## src/rtl/bn_pkg.sv

```systemverilog
// bn_pkg: shared factor codes, term-select codes and counter width for batch_norm_pipeline.
package bn_pkg;
    typedef logic [3:0] bn_factor_t;
    localparam bn_factor_t BN_FACTOR_UNITY = 4'b0100;
    localparam bn_factor_t BN_FACTOR_ZERO  = 4'b0000;
    localparam logic [1:0] BN_LO_NONE    = 2'b00;
    localparam logic [1:0] BN_LO_HALF    = 2'b01;
    localparam logic [1:0] BN_LO_X2      = 2'b10;
    localparam logic [1:0] BN_LO_X8      = 2'b11;
    localparam logic [1:0] BN_HI_NONE    = 2'b00;
    localparam logic [1:0] BN_HI_X1      = 2'b01;
    localparam logic [1:0] BN_HI_QUARTER = 2'b10;
    localparam logic [1:0] BN_HI_X4      = 2'b11;
    localparam int BN_SAT_COUNT_WIDTH = 16;
endpackage

```

## src/rtl/bn_scale_term.sv

```systemverilog
// bn_scale_term: decodes a 4-bit factor code into factor*z as two shifted terms,
// sign-extended to WIDTH+5 bits so no code can overflow.
module bn_scale_term import bn_pkg::*; #(
    parameter int WIDTH = 6
) (
    input  logic [3:0]              i_factor,
    input  logic signed [WIDTH-1:0] i_z,
    output logic signed [WIDTH+4:0] o_term
);
    localparam int SW = WIDTH + 5;
    logic signed [SW-1:0] w_z, w_half, w_quarter, w_lo, w_hi;
    assign w_z       = {{5{i_z[WIDTH-1]}}, i_z};
    assign w_half    = w_z >>> 1;
    assign w_quarter = w_z >>> 2;
    assign w_lo = (i_factor[1:0] == BN_LO_HALF) ? w_half :
                  (i_factor[1:0] == BN_LO_X2)   ? (w_z <<< 1) :
                  (i_factor[1:0] == BN_LO_X8)   ? (w_z <<< 3) : '0;
    assign w_hi = (i_factor[3:2] == BN_HI_X1)      ? w_z :
                  (i_factor[3:2] == BN_HI_QUARTER) ? w_quarter :
                  (i_factor[3:2] == BN_HI_X4)      ? (w_z <<< 2) : '0;
    assign o_term = w_lo + w_hi;
endmodule

```

## src/rtl/batch_norm_pipeline.sv

```systemverilog
// batch_norm_pipeline: 2-stage u + addend[ch] + factor[ch]*z with saturation and valid/ready.
// Optional saturation event counter enabled by defining BN_SAT_COUNT_EN.
module batch_norm_pipeline import bn_pkg::*; #(
    parameter int WIDTH        = 6,
    parameter int ADDEND_WIDTH = WIDTH - 2,
    parameter int CHANNELS     = 4,
    parameter int CH_BITS      = $clog2(CHANNELS)
) (
    input  logic                    clk,
    input  logic                    rst_n,
    input  logic                    cfg_we,
    input  logic [CH_BITS-1:0]      cfg_ch,
    input  logic [3:0]              cfg_factor,
    input  logic [ADDEND_WIDTH-1:0] cfg_addend,
    input  logic                    in_valid,
    output logic                    in_ready,
    input  logic [CH_BITS-1:0]      in_ch,
    input  logic [WIDTH-1:0]        in_u,
    input  logic [WIDTH-1:0]        in_z,
    output logic                    out_valid,
    input  logic                    out_ready,
    output logic [CH_BITS-1:0]      out_ch,
    output logic [WIDTH-1:0]        out_u
`ifdef BN_SAT_COUNT_EN
    ,
    input  logic                    sat_clr,
    output logic [BN_SAT_COUNT_WIDTH-1:0] sat_count
`endif
);
    localparam int SW = WIDTH + 5;
    localparam logic signed [SW-1:0] MAX_V = {{(SW-WIDTH+1){1'b0}}, {(WIDTH-1){1'b1}}};
    localparam logic signed [SW-1:0] MIN_V = {{(SW-WIDTH+1){1'b1}}, {(WIDTH-1){1'b0}}};

    logic [3:0]              r_factor [CHANNELS];
    logic [ADDEND_WIDTH-1:0] r_addend [CHANNELS];
    logic                    r_s1_valid, r_out_valid;
    logic [CH_BITS-1:0]      r_s1_ch, r_out_ch;
    logic [WIDTH-1:0]        r_s1_u, r_out_u;
    logic [ADDEND_WIDTH-1:0] r_s1_addend;
    logic signed [SW-1:0]    r_s1_term;

    logic                    w_in_ok, w_s2_adv, w_clamp_hi, w_clamp_lo;
    logic [3:0]              w_factor;
    logic [ADDEND_WIDTH-1:0] w_addend;
    logic signed [SW-1:0]    w_term, w_sum;
    logic [WIDTH-1:0]        w_sat;

    // Out-of-range channels behave as factor 0000 / addend 0
    assign w_in_ok  = int'(in_ch) < CHANNELS;
    assign w_factor = w_in_ok ? r_factor[in_ch] : BN_FACTOR_ZERO;
    assign w_addend = w_in_ok ? r_addend[in_ch] : '0;

    bn_scale_term #(.WIDTH(WIDTH)) u_scale_term (
        .i_factor(w_factor),
        .i_z     (in_z),
        .o_term  (w_term)
    );

    assign w_s2_adv  = !r_out_valid || out_ready;
    assign in_ready  = !r_s1_valid || w_s2_adv;
    assign out_valid = r_out_valid;
    assign out_ch    = r_out_ch;
    assign out_u     = r_out_u;

    assign w_sum = {{(SW-WIDTH){r_s1_u[WIDTH-1]}}, r_s1_u}
                 + {{(SW-ADDEND_WIDTH){r_s1_addend[ADDEND_WIDTH-1]}}, r_s1_addend}
                 + r_s1_term;
    assign w_clamp_hi = w_sum > MAX_V;
    assign w_clamp_lo = w_sum < MIN_V;
    assign w_sat = w_clamp_hi ? {1'b0, {(WIDTH-1){1'b1}}} :
                   w_clamp_lo ? {1'b1, {(WIDTH-1){1'b0}}} : w_sum[WIDTH-1:0];

    // Writes land at the clock edge, so an accept in the same cycle still sees old values
    always_ff @(posedge clk or negedge rst_n) begin
        if (!rst_n) begin
            for (int i = 0; i < CHANNELS; i++) begin
                r_factor[i] <= BN_FACTOR_UNITY;
                r_addend[i] <= '0;
            end
        end else if (cfg_we && int'(cfg_ch) < CHANNELS) begin
            r_factor[cfg_ch] <= cfg_factor;
            r_addend[cfg_ch] <= cfg_addend;
        end
    end

    always_ff @(posedge clk or negedge rst_n) begin
        if (!rst_n) begin
            r_s1_valid  <= 1'b0;
            r_s1_ch     <= '0;
            r_s1_u      <= '0;
            r_s1_addend <= '0;
            r_s1_term   <= '0;
        end else if (in_ready) begin
            r_s1_valid <= in_valid;
            if (in_valid) begin
                r_s1_ch     <= in_ch;
                r_s1_u      <= in_u;
                r_s1_addend <= w_addend;
                r_s1_term   <= w_term;
            end
        end
    end

    always_ff @(posedge clk or negedge rst_n) begin
        if (!rst_n) begin
            r_out_valid <= 1'b0;
            r_out_ch    <= '0;
            r_out_u     <= '0;
        end else if (w_s2_adv) begin
            r_out_valid <= r_s1_valid;
            if (r_s1_valid) begin
                r_out_ch <= r_s1_ch;
                r_out_u  <= w_sat;
            end
        end
    end

`ifdef BN_SAT_COUNT_EN
    logic                          r_out_sat;
    logic [BN_SAT_COUNT_WIDTH-1:0] r_sat_count;
    always_ff @(posedge clk or negedge rst_n) begin
        if (!rst_n) begin
            r_out_sat   <= 1'b0;
            r_sat_count <= '0;
        end else begin
            if (w_s2_adv && r_s1_valid)
                r_out_sat <= w_clamp_hi || w_clamp_lo;
            if (sat_clr)
                r_sat_count <= '0;
            else if (r_out_valid && out_ready && r_out_sat && r_sat_count != '1)
                r_sat_count <= r_sat_count + 1'b1;
        end
    end
    assign sat_count = r_sat_count;
`endif
endmodule

```

## config.mk

```make
export PLATFORM = ihp-sg13g2
export DESIGN_NAME = batch_norm_pipeline
export DESIGN_NICKNAME = d
export VERILOG_FILES = /design/src/rtl/bn_pkg.sv /design/src/rtl/bn_scale_term.sv /design/src/rtl/batch_norm_pipeline.sv
export SDC_FILE = /design/constraint.sdc
export NUM_CORES = 1
export LEC_CHECK = 0
export ABC_AREA = 1
export BUFFER_PORTS_ARGS = -buffer_cell sg13g2_buf_2
export CAP_MARGIN = 0
export CELL_PAD_IN_SITES_DETAIL_PLACEMENT = 0
export CELL_PAD_IN_SITES_GLOBAL_PLACEMENT = 2
export CORE_MARGIN = 22
export CORE_UTILIZATION = 30
export CTS_CLUSTER_DIAMETER = 200
export DETAILED_ROUTE_END_ITERATION = 7
export PLACE_DENSITY_LB_ADDON = 0.1
export SLEW_MARGIN = 20
export SYNTH_ARGS = -nofsm -noshare
export SYNTH_HDL_FRONTEND = slang
export SYNTH_SLANG_ARGS = --single-unit
```

## constraint.sdc

```tcl
create_clock -name clk -period 1.85 [get_ports clk]
set_input_delay 0.37 -clock clk [delete_from_list [all_inputs] [get_ports clk]]
set_output_delay 0.37 -clock clk [all_outputs]
set_load 0.03 [all_outputs]
```

Yosys cells after proc, flatten, opt, wreduce, memory -nomap -nowiden
Cells that the tools add are included.
{"block": "totals", "ff_bits": 65, "latchBits": 0, "mem_bits_rw": 0, "mem_bits_ro": 0, "in_bits": 29, "output_inout_bits": 10, "word_cells": 57, "n_memories": 0}
{"block": "classes", "addsub": 3, "mul": 0, "n_div": 0, "magnitude_cmp": 5, "eq_ne": 6, "shifts": 0, "n_mux": 18, "bitwise_logic": 2, "reduce_logical": 7}
{"cell": "$mux W11", "n": 6}
{"cell": "$bwmux W16", "n": 2}
{"cell": "$add A11 B11 Y11", "n": 2}
{"cell": "$mux W4", "n": 5}
{"cell": "$bmux W4 S2", "n": 2}
{"cell": "$mux W6", "n": 2}
{"cell": "$gt A11 B6 Y1 const B", "n": 1}
{"cell": "$lt A11 B6 Y1 const B", "n": 1}
{"cell": "$demux W4 S2", "n": 1}
{"cell": "$eq A2 B2 Y1 const B", "n": 4}
{"cell": "$add A6 B4 Y7", "n": 1}
{"cell": "$ge A3 B3 Y1 const B", "n": 2}
{"cell": "$not A2 Y3", "n": 2}
{"cell": "$eq A2 B1 Y1 const B", "n": 2}
{"cell": "$reduce_and A2 Y1", "n": 2}
{"cell": "$lt A3 B1 Y1 const B", "n": 1}
{"cell": "$logic_not A1 Y1", "n": 2}
{"cell": "$logic_or A1 B1 Y1", "n": 2}
{"cell": "$logic_and A1 B1 Y1", "n": 1}

Logic depth before layout (Yosys ltp)
Gate-level depths: netlist of the first run.
{"block": "depth", "depth_word": 9, "depth_mapped": 25, "ltp_nobuf": 25}

By module
From an unflattened synthesis of the first run, not the netlist that was laid out.
{"block": "unflattened", "cells_unflattened": 481, "hier_area_um2": 6920.0}
{"mod": "batch_norm_pipeline", "n_inst": 1, "cells_each": 382, "area_each_um2": 6011.0, "seq_area_each_um2": 3184.3}
{"mod": "bn_scale_term", "n_inst": 1, "cells_each": 99, "area_each_um2": 909.0, "seq_area_each_um2": 0.0}

Worst setup path after synthesis of the first run
Ideal clock, no wire load.
{"block": "synth_timing", "kind": "input port to flip-flop", "start": "input port in_ch[0]", "end": "register r_s1_term[7]", "setup_ns": 0.127, "t_arrival_ns": 1.809, "required_ns": 1.723, "slack_ns": -0.086, "stages": 21, "n_path_buf": 2, "path_cell_list": "buf_4 -> nand2b_1 -> a22oi_1 -> and2_1 -> buf_2 -> a22oi_1 -> xor2_1 -> nand2_1 -> nand2_2 -> nand2_1 -> nand2_2 -> nand2_1 -> nand2_1 -> nand2_1 -> nand2_2 -> nand2_1 -> nand2_2 -> nand2_1 -> nand2_1 -> xnor2_1 -> o21ai_1"}
{"block": "synth_via", "elab_chain_cells": 9, "elab_cells_between_ends": 17, "cone_classes": "1 x add/sub; 6 x eq/ne; 9 x mux; 1 x bitwise"}
{"element": "from (decl)", "line_no": "batch_norm_pipeline.sv:17", "text": "input logic [CH_BITS-1:0] in_ch,"}
{"element": "$not A2 Y3 (not written as such) (*)", "line_no": "batch_norm_pipeline.sv:50", "text": "assign w_factor = w_in_ok ? r_factor[in_ch] : BN_FACTOR_ZERO;"}
{"element": "$bmux W4 S2 (*)", "line_no": "batch_norm_pipeline.sv:50"}
{"element": "$mux W4 (not written as such) (*) (2 in series)", "line_no": "batch_norm_pipeline.sv:50"}
{"element": "$eq A2 B2 Y1 (on tied branches)", "line_no": "bn_scale_term.sv:17, bn_scale_term.sv:20"}
{"element": "$mux W11 (on tied branches)", "line_no": "bn_scale_term.sv:17, bn_scale_term.sv:20"}
{"element": "$mux W11 (on tied branches)", "line_no": "bn_scale_term.sv:16, bn_scale_term.sv:19"}
{"element": "$mux W11 (on tied branches)", "line_no": "bn_scale_term.sv:15, bn_scale_term.sv:18"}
{"element": "$add A11 B11 Y11 (*)", "line_no": "bn_scale_term.sv:21", "text": "assign o_term = w_lo + w_hi;"}
{"element": "to (signal assigned)", "line_no": "batch_norm_pipeline.sv:99", "text": "r_s1_term <= w_term;"}
{"element": "to (decl)", "line_no": "batch_norm_pipeline.sv:40", "text": "logic signed [SW-1:0] r_s1_term;"}
Every way passes the cells marked *; elsewhere a longest branch is shown, timed or not. The select of a mux whose other input is x is not followed.
A chain may end at the register's enable or synchronous reset.

Worst setup path after layout of the first run
{"block": "layout_timing", "start": "register r_s1_u[0]", "end": "register r_out_u[2] (netlist: out_u[2])"}
{"block": "layout_via", "elab_chain_cells": 5, "elab_cells_between_ends": 6, "cone_classes": "2 x add/sub; 2 x order compare; 2 x mux"}
{"element": "from (decl)", "line_no": "batch_norm_pipeline.sv:38", "text": "logic [WIDTH-1:0] r_s1_u, r_out_u;"}
{"element": "from (signal assigned)", "line_no": "batch_norm_pipeline.sv:97", "text": "r_s1_u <= in_u;"}
{"element": "$add A6 B4 Y7 (*)", "line_no": "batch_norm_pipeline.sv:66", "text": "+ {{(SW-ADDEND_WIDTH){r_s1_addend[ADDEND_WIDTH-1]}}, r_s1_addend}"}
{"element": "$add A11 B11 Y11 (*)", "line_no": "batch_norm_pipeline.sv:67", "text": "+ r_s1_term;"}
{"element": "$lt A11 B6 Y1", "line_no": "batch_norm_pipeline.sv:69", "text": "assign w_clamp_lo = w_sum < MIN_V;"}
{"element": "$mux W6", "line_no": "batch_norm_pipeline.sv:71", "text": "w_clamp_lo ? {1'b1, {(WIDTH-1){1'b0}}} : w_sum[WIDTH-1:0];"}
{"element": "$mux W6 (*)", "line_no": "batch_norm_pipeline.sv:70", "text": "assign w_sat = w_clamp_hi ? {1'b0, {(WIDTH-1){1'b1}}} :"}
{"element": "to (signal assigned)", "line_no": "batch_norm_pipeline.sv:113", "text": "r_out_u <= w_sat;"}
{"element": "to (decl)", "line_no": "batch_norm_pipeline.sv:38"}
Every way passes the cells marked *; elsewhere a longest branch is shown, timed or not.

==> run metrics, run 1 <==
CTS Buf Count=17; Crit Path Category=register to register; first-pass GRT wire length=20900 µm; #FFs+latches synth=64; Metal3 wire len=5640 µm; Residual DRC=0; post-DP HPWL=10400 µm; failing checks=fanout limit, setup timing; post-route ant nets=0; Final period util=104%; DRT Metal2 WL=7330 µm; Cell Pwr Density=671 nW/µm²; grt total ovfl=0; Die Ht=194 µm; Hold Vio Cnt, Final=0; post-route worst setup slack=-0.0802 ns; max-fanout violation count=1; mapped cell area=6770 µm²; Initial Utilization=30.7%; RSZ-0062 raised after global routing=yes; Setup crit end=out_u[2]$_DFFE_PN0P_; hold buffer count at CTS=0; Hold WS=0.251 ns; clock period minus worst slack=approximately 1.9 ns; syn_area_per_cell=14.5 µm²; # nets final=660; number of max-cap violations=0; largest net degree at the start of global routing=17; initial antenna violation count=0; Area growth syn-to-layout=28.2%; Root Driver=buf_8; yosys warns=1; Peak supply drop=between 7000 and 8000 µV; reg2reg end=out_u[2]$_DFFE_PN0P_; Crit. End Element=register; most common cell after layout, fill and taps aside=buf_1; CTS tree=done; TAP cells=0; Final Max Tran Viols=0; Req. time, crit path=2.02 ns; run status=finished, violations left; # IOs=39; HP Class=input pin to register; Total GRT Usage=4.96%; die footprint=37700 µm²; H-Tree Depth=4; Leak=877 nW; Top FF cell, synth=dfrbpq_1; Clock Latency Late Sink=0.29 ns; vias in the first global route=approximately 3400; commonest non-fill, non-tap cells in the layout=116 x buf_1, 93 x nand2_1, 64 x o21ai_1; diode count=0; Max Clock Freq=518 MHz; Horiz. Die Dim=194 µm; Synth Net Count=about 500; worst r2r src=r_s1_u[0]$_DFFE_PN0P_; Final Core Density=39.3%; CP Max Fanout=5; synthesized instance count=between 400 and 500; Port Buffer Count=38; clk sinks=64; placer's final routability congestion estimate=0.494; vias per std cell=5.32; sequential-to-total area share from yosys stat=46.3%; Setup crit start=r_s1_u[0]$_DFFE_PN0P_; DRT Wirelength=13100 µm; CP startpoint kind=register; total number of vias=about 3300; Clock Path Buffers=2; layout cell share with drive strength beyond 1=17.2%; First DRT Iteration DRCs=94; Core Area=approximately 22000 µm²; CP arrival=2.10 ns; largest cells by area after synthesis=dfrbpq_1 46%, nand2_1 11%, o21ai_1 8.6%, xnor2_1 4.3%, nand2_2 3.9%; Synth top area share=46.3%; Rel. slew slack=84.2%; TritonRoute pass-1 iters=4; Clock Skew=0.00380 ns; Site Rows=39; overall power=5.82 mW; Worst R2R Path Depth=20; largest area contributor in the netlist=dfrbpq_1; clock slew at reported path FFs=0.03 ns; post-synth cell types=29; final setup vio count=6; reg2reg setup slack=-0.08 ns; Place WS=-0.190 ns; wire length per cell=20.8 µm; Metal4 routed WL=82 µm; Worst Tran Pin Value=approximately 0.39 ns; Final TNS setup=-0.387 ns
-- registers in the layout, summed over array words and instances, names as in the netlist --
register / cells
r_s1_ch: 2
r_s1_u: 6
r_s1_term: 10
out_ch: 2
r_s1_valid: 1
out_u: 6
r_addend: 16
r_factor: 16
r_s1_addend: 4
out_valid: 1
-- synthesized netlist by cell type, drive strengths merged (9+ instances only) --
master / instances
nand3: 18
inv: 46
o21ai: 64
nand2: 128
dfrbpq: 64
xnor2: 20
nor2: 27
xor2: 15
mux2: 9
a21oi: 30
nand2b: 13
buf: 16
-- critical path, stage by stage (launching register included) --
cell and delay [ns]:
dfrbpq_2 0.19, nand2_2 0.06, o21ai_1 0.16, xor2_1 0.18, nor2_1 0.07, o21ai_1 0.15
nand2_2 0.09, nand2_2 0.04, nand2_2 0.05, nand2_2 0.04, nand2_2 0.05, nand2_2 0.04
nand2_2 0.04, nand2_2 0.04, nand2_2 0.05, nand2_2 0.05, xor2_1 0.13, nand3_1 0.09
o21ai_1 0.11, buf_2 0.12, a21oi_1 0.07
-- kinds of logic after synthesis --
family,Yosys count,share of synthesized area (%)
flops,64,46.3
simple gates,195,23.5
buf+inv,62,6.35
xor+xnor,35,7.50
compound gates,101,14.0
mux,9,2.41
-- power by group --
| group | internal, mW | switching (mW) |
|---|---|---|
| sequential | 2.24 | 0.110 |
| combinational | 0.786 | 0.905 |
| clock | 1.29 | 0.494 |
-- timing repair --
item	4_1_cts	5_1_grt
pin swaps	8	6
resized for setup	4	7
endpoints found under the setup margin	5	7
setup buffers	8	3
-- per-layer routing --
| layer | up-vias | GRT usage, % | part of all wire, % |
|---|---|---|---|
| Metal4 | 0 | 0 | 0.63 |
| Metal2 | 1451 | 12.7 | 56 |
| Metal5 | - | 0 | 0 |
| Metal3 | 20 | 7.75 | 43 |
| Metal1 | 1877 | - | - |
-- worst min path at each step --
| stage | endpoint | slack (ns) | start | cells past startpoint |
|---|---|---|---|---|
| 5_1_grt | r_s1_u[1]$_DFFE_PN0P_ | 0.24 | in_u[1] | 3 |
| 6_report | r_factor[6]$_DFFE_PN1P_ | 0.25 | cfg_factor[2] | 2 |
| 2_1_floorplan | r_addend[10]$_DFFE_PN0P_ | 0.27 | r_addend[10]$_DFFE_PN0P_ | 2 |
| 4_1_cts | r_s1_valid$_DFFE_PN0P_ | 0.24 | in_valid | 3 |
| 3_5_place_dp | r_factor[4]$_DFFE_PN0P_ | 0.28 | r_factor[4]$_DFFE_PN0P_ | 2 |
| 3_3_place_gp | r_addend[9]$_DFFE_PN0P_ | 0.28 | r_addend[9]$_DFFE_PN0P_ | 2 |
-- layout make-up --
| cell class | instances | area, µm² |
|---|---|---|
| fill | 1458 | 13400 |
| multi-input combinational | 340 | 3260 |
| sequential | 64 | 3140 |
| timing repair buffer | 162 | 1270 |
| clock buffer | 17 | 749 |
| inverter | 46 | 265 |
-- per-stage QoR --
step	std cells	cell area [µm²]
6_report	629	8680
5_1_grt	629	8680
4_1_cts	627	8640
3_5_place_dp	602	7820
3_3_place_gp	602	7820
2_1_floorplan	466	6850
Power figures use the tool's default switching activity.
==> run 2: changes to the inputs <==
ABC_CLOCK_PERIOD_IN_PS = 2350   (was default)
clock period = 2.35 ns   (was 1.85 ns; I/O delays follow)
==> run metrics, run 2 (synthesized netlist as in run 1, its figures left out) <==
TAP cells=0 (unchanged); grt total ovfl=0 (unchanged); Clock Skew=0.0141 ns (+0.0103 ns); Port Buffer Count=38 (unchanged); Reg area=3140 µm² (-0.12%); NetSw=1.10 mW (-27%); Req. time, crit path=2.52 ns (+0.50 ns); Die Ht=194 µm (unchanged); Clock Path Buffers=2 (unchanged); CP Max Fanout=5 (unchanged); Initial Utilization=30.7% (unchanged); post-route ant nets=0 (unchanged); Crit Path Category=register to register; Metal4 routed WL=76 µm (-7.3%); Crit. End Element=register; Total GRT Usage=4.75% (-0.21 points); Clock Latency Late Sink=0.30 ns (about the same); Cell Pwr Density=545 nW/µm² (-19%); post-DP HPWL=9970 µm (-4.3%); Metal3 wire len=5530 µm (-2.0%); Peak supply drop=6210 µV (-15%); CP most frequent cell=nand2_2; Final Max Tran Viols=0 (unchanged); Area growth syn-to-layout=17.8%; initial antenna violation count=0 (unchanged); fillers=1459 (+0.069%); diode count=0 (unchanged); share of power burned in registers=42.6% (+2.3 points); Leak=921 nW (+5.0%); CP max stage cell=dfrbpq_1; Worst Tran Pin Value=0.335 ns (-0.0597 ns); number of max-cap violations=0 (unchanged); RSZ-0062 raised after global routing=no; die footprint=37700 µm² (unchanged); layout cell share with drive strength beyond 1=16.0% (-1.2 points); Critical Path Max Stage Delay=0.22 ns (+0.03 ns); combinational share of power=25.3% (-3.7 points); failing checks=fanout limit; Rel. slew slack=86.6% (+2.4 points); most common cell after layout, fill and taps aside=nand2_1; Clk pwr share=32.1% (+1.5 points); Final TNS setup=0 ns (+0.387 ns); Final Core Density=36.2% (-3.2 points); DRT Metal2 WL=6650 µm (-9.3%); TritonRoute pass-1 iters=4 (unchanged); hold buffer count at CTS=0 (unchanged); Sw Share=25.4% (-0.55 points); first-pass GRT wire length=19600 µm (-6.0%); Site Rows=39 (unchanged); CTS tree=done; Root Driver=buf_8; Horiz. Die Dim=194 µm (unchanged); post-CTS sizing=0 (-4); HP Class=register to register; First DRT Iteration DRCs=81 (-14%); Cell Chain, Critical Path=nand2_2 > o21ai_1 > nand2_2 > nand2_2 > nand2_2 > nand2_2 > nand2_2 > nand3_1 > nand2_2 > xnor2_1 > nand2_2 > nand2_2 > nand2_2 > nand2_2 > nand2_2 > nand2_2 > nand2_2 > nand3_1 > nand2b_1 > nand2_1 > o21ai_1 > buf_2 > a21oi_1; CP startpoint kind=register; Residual DRC=0 (unchanged); wire length per cell=22.5 µm (+8.6%); CP arrival=2.20 ns (+0.10 ns); Max Clock Freq=491 MHz (-5.2%); clock slew at reported path FFs=0.03 ns (about the same); Top Registers=r_addend: 16 flops, r_factor: 16 flops, r_s1_term: 10 flops; Power Internal=3.25 mW (-25%); vias in the first global route=3240 (-5.2%); area of the multi-input gates=3210 µm² (-1.6%); Core Area=22100 µm² (unchanged); final setup vio count=0 (-6); H-Tree Depth=4 (unchanged); total number of vias=3062 (-8.5%); CTS Buf Count=17 (unchanged); largest net degree at the start of global routing=17 (unchanged); placer's final routability congestion estimate=0.491 (-0.73%); # nets final=575 (-13%); DRT Wirelength=12300 µm (-6.1%); max-fanout violation count=1 (unchanged); clk sinks=64 (unchanged); vias per std cell=5.63 (+5.7%); # IOs=39 (unchanged); commonest non-fill, non-tap cells in the layout=104 x nand2_1, 64 x o21ai_1, 64 x dfrbpq_1; run status=finished, violations left; Hold Vio Cnt, Final=0 (unchanged); clock period minus worst slack=2.04 ns (+0.106 ns); Final period util=86.7% (-18 points); post-CTS setup buffers=0 (-8)
run 2: path summary, 6_finish.rpt:
check / startpoint / depth (start not counted) / slack (ns) / endpoint
max in group asynchronous: rst_n / 3 / 1.41 / r_addend[8]$_DFFE_PN0P_
min in group asynchronous: rst_n / 1 / 0.42 / r_s1_addend[1]$_DFFE_PN0P_
max reg2reg: r_s1_u[0]$_DFFE_PN0P_ / 23 / 0.31 / out_u[2]$_DFFE_PN0P_
min: r_factor[5]$_DFFE_PN0P_ / 2 / 0.29 / r_factor[5]$_DFFE_PN0P_
max: r_s1_u[0]$_DFFE_PN0P_ / 23 / 0.31 / out_u[2]$_DFFE_PN0P_
min reg2reg: r_factor[5]$_DFFE_PN0P_ / 2 / 0.29 / r_factor[5]$_DFFE_PN0P_
run 2: layout make-up:
class                   instances  share of cell area [%]
clock buffers                  17                    9.39
multi-input cells             340                    40.2
repair buffers                 77                    7.91
flip-flops and latches         64                    39.3
inverters                      46                    3.23
run 2: metal layers:
layer / vias up / track usage [%] / share of wire, %
Metal5: - / 0 / 0.057
Metal4: 2 / 0 / 0.62
Metal3: 18 / 7.88 / 45
Metal2: 1333 / 11.5 / 54
Metal1: 1709 / - / -
run 2: critical path: cells and delay by family (launching register included):
kind | cells | cell delay [ns]
and+or+nand+nor | 18 | 1.15
AOI/OAI and AO/OA | 3 | 0.28
DFF | 1 | 0.22
xor gates and xnor gates | 1 | 0.13
buffers and inverters | 1 | 0.12
run 2: through the flow:
step / worst slack (ns) / hold WS (ns) / instance area [µm²] / power (mW) / cells
after floorplan: 0.314 / 0.266 / 6770 / 2.73 / 466
after global placement: 0.0698 / 0.278 / 7220 / 2.97 / 526
after detailed placement: 0.0396 / 0.282 / 7220 / 2.98 / 526
after CTS: 0.223 / 0.290 / 7970 / 4.40 / 543
after global routing: 0.0412 / 0.297 / 7980 / 4.61 / 544
final: 0.313 / 0.286 / 7980 / 4.35 / 544
run 2: power by group through the flow:
stage,logic [mW],clock network (mW),registers (mW)
CTS,1.11,1.43,1.86
finish,1.10,1.40,1.85
detailed placement,1.11,0,1.87
floorplan,0.842,0,1.89
global route,1.25,1.47,1.88
global placement,1.11,0,1.87
==> run 3: changes to the inputs <==
CTS_CLUSTER_DIAMETER = 100   (was 200)
RECOVER_POWER = 25   (was default)
==> run metrics, run 3 (synthesized netlist as in run 1, its figures left out) <==
max-fanout violation count=1 (unchanged); Die Ht=194 µm (unchanged); fillers=1456 (-0.21%); H-Tree Depth=4 (unchanged); Hold Startpoint=r_factor[5]$_DFFE_PN0P_; wire length per cell=22.5 µm (about the same); vias in the first global route=3240 (unchanged); Residual DRC=0 (unchanged); first-pass GRT wire length=19600 µm (unchanged); Worst Tran Pin Value=0.335 ns (-0.00000644 ns); Hold Vio Cnt, Final=0 (unchanged); Clock Path Buffers=2 (unchanged); Rel. slew slack=86.6% (about the same); Root Driver=buf_8; First DRT Iteration DRCs=81 (unchanged); Hold EP=r_factor[5]$_DFFE_PN0P_; hold buffer count at CTS=0 (unchanged); post-route worst setup slack=0.313 ns (-0.0000190 ns); Req. time, crit path=2.52 ns (about the same); total number of vias=3062 (unchanged); initial antenna violation count=0 (unchanged); Final period util=86.7% (about the same); Port Buffer Count=38 (unchanged); CTS Buf Count=17 (unchanged); Clock Skew=0.0141 ns (-0.0000292 ns); run status=finished, violations left; Area growth syn-to-layout=17.8% (about the same); vias per std cell=5.63 (unchanged); Crit Path Category=register to register; Horiz. Die Dim=194 µm (unchanged); CTS tree=done; grt total ovfl=0 (unchanged); Initial Utilization=30.7% (unchanged); Peak supply drop=6210 µV (about the same); Place WS=0.0396 ns (unchanged); TAP cells=0 (unchanged); diode count=0 (unchanged); number of max-cap violations=0 (unchanged); TritonRoute pass-1 iters=4 (unchanged); reg2reg setup slack=0.31 ns (about the same); reg2reg end=out_u[2]$_DFFE_PN0P_; Top Registers=r_addend: 16 flops, r_factor: 16 flops, r_s1_term: 10 flops; Worst R2R Path Depth=23 (unchanged); layout cell share with drive strength beyond 1=15.4% (-0.55 points); post-DP HPWL=9970 µm (unchanged); commonest non-fill, non-tap cells in the layout=104 x nand2_1, 64 x o21ai_1, 64 x dfrbpq_1; Leak=922 nW (+0.11%); Hold WS=0.286 ns (-0.00000200 ns); CP startpoint kind=register; largest net degree at the start of global routing=17 (unchanged); clock slew at reported path FFs=0.03 ns (about the same); final setup vio count=0 (unchanged); Final Max Tran Viols=0 (unchanged); RSZ-0062 raised after global routing=no; Cell Pwr Density=545 nW/µm² (about the same); Site Rows=39 (unchanged); Max Clock Freq=491 MHz (about the same); hold depth=2 (unchanged); CP arrival=2.20 ns (about the same); post-route ant nets=0 (unchanged); CP Max Fanout=5 (unchanged); clock period minus worst slack=2.04 ns (+0.0000190 ns); Core Area=22100 µm² (unchanged); most common cell after layout, fill and taps aside=nand2_1; die footprint=37700 µm² (unchanged); Clock Latency Late Sink=0.30 ns (about the same); placer's final routability congestion estimate=0.491 (unchanged); # IOs=39 (unchanged); worst r2r src=r_s1_u[0]$_DFFE_PN0P_; # nets final=575 (unchanged); failing checks=fanout limit; Final Core Density=36.1% (about the same); DRT Wirelength=12300 µm (about the same); HP Class=register to register; Total GRT Usage=4.75% (unchanged); Crit. End Element=register; Final TNS setup=0 ns (unchanged); clk sinks=64 (unchanged)
==> run 3: cell types whose count changed in the layout (fill, tap and decap cells not counted) <==
| cell | delta |
|---|---|
| buf_1 | +3 |
| buf_2 | -3 |
==> run 3: metal layers <==
layer	GRT usage (%)	vias up	routed length, µm	share of wire [%]
Metal1	-	1709	-	-
Metal2	11.5	1333	6650	54
Metal3	7.88	18	5520	45
Metal4	0	2	76	0.62
Metal5	0	-	7	0.057
==> run 3: critical path, stage by stage (launching register included) <==
cell and delay [ns]:
dfrbpq_1 0.22, nand2_2 0.08, o21ai_1 0.16, nand2_2 0.08
nand2_2 0.04, nand2_2 0.08, nand2_2 0.04, nand2_2 0.07
nand3_1 0.08, nand2_2 0.09, xnor2_1 0.13, nand2_2 0.06
nand2_2 0.06, nand2_2 0.04, nand2_2 0.06, nand2_2 0.04
nand2_2 0.06, nand2_2 0.04, nand3_1 0.09, nand2b_1 0.07
nand2_1 0.07, o21ai_1 0.05, buf_2 0.12, a21oi_1 0.07
==> run 3: how the worst max path moves through the flow <==
stage	startpoint	end	slack, ns	cells past startpoint
global route	r_s1_u[0]$_DFFE_PN0P_	out_u[2]$_DFFE_PN0P_	0.04	23
detailed placement	in_ch[0]	r_s1_term[7]$_DFFE_PN0P_	0.04	21
CTS	r_s1_u[0]$_DFFE_PN0P_	out_u[2]$_DFFE_PN0P_	0.22	19
finish	r_s1_u[0]$_DFFE_PN0P_	out_u[2]$_DFFE_PN0P_	0.31	23
global placement	in_ch[0]	r_s1_term[7]$_DFFE_PN0P_	0.07	21
floorplan	in_ch[0]	r_s1_term[7]$_DFFE_PN0P_	0.31	21
==> run 3: what timing repair did <==
item,in CTS,in global routing
setup endpoints to repair,0,4
setup buffers,0,1
gates resized for setup,0,0
==> run 3: layout make-up <==
| class | count | area [µm²] | share of cell area [%] |
|---|---|---|---|
| multi-input combinational | 340 | 3210 | 40.2 |
| sequential | 64 | 3140 | 39.3 |
| timing repair buffer | 77 | 626 | 7.85 |
| clock buffer | 17 | 749 | 9.39 |
| inverter | 46 | 258 | 3.23 |
==> run 3: metrics by stage <==
stage               instances  power (mW)  cell area [µm²]
global route              544        4.61             7980
floorplan                 466        2.73             6770
global placement          526        2.97             7220
detailed placement        526        2.98             7220
finish                    544        4.35             7980
CTS                       543        4.40             7970
==> run 3: power breakdown <==
group / switching (mW) / internal [mW] / total [mW]
Sequential: 0.0936 / 1.76 / 1.85
Clock: 0.380 / 1.02 / 1.40
Combinational: 0.629 / 0.469 / 1.10
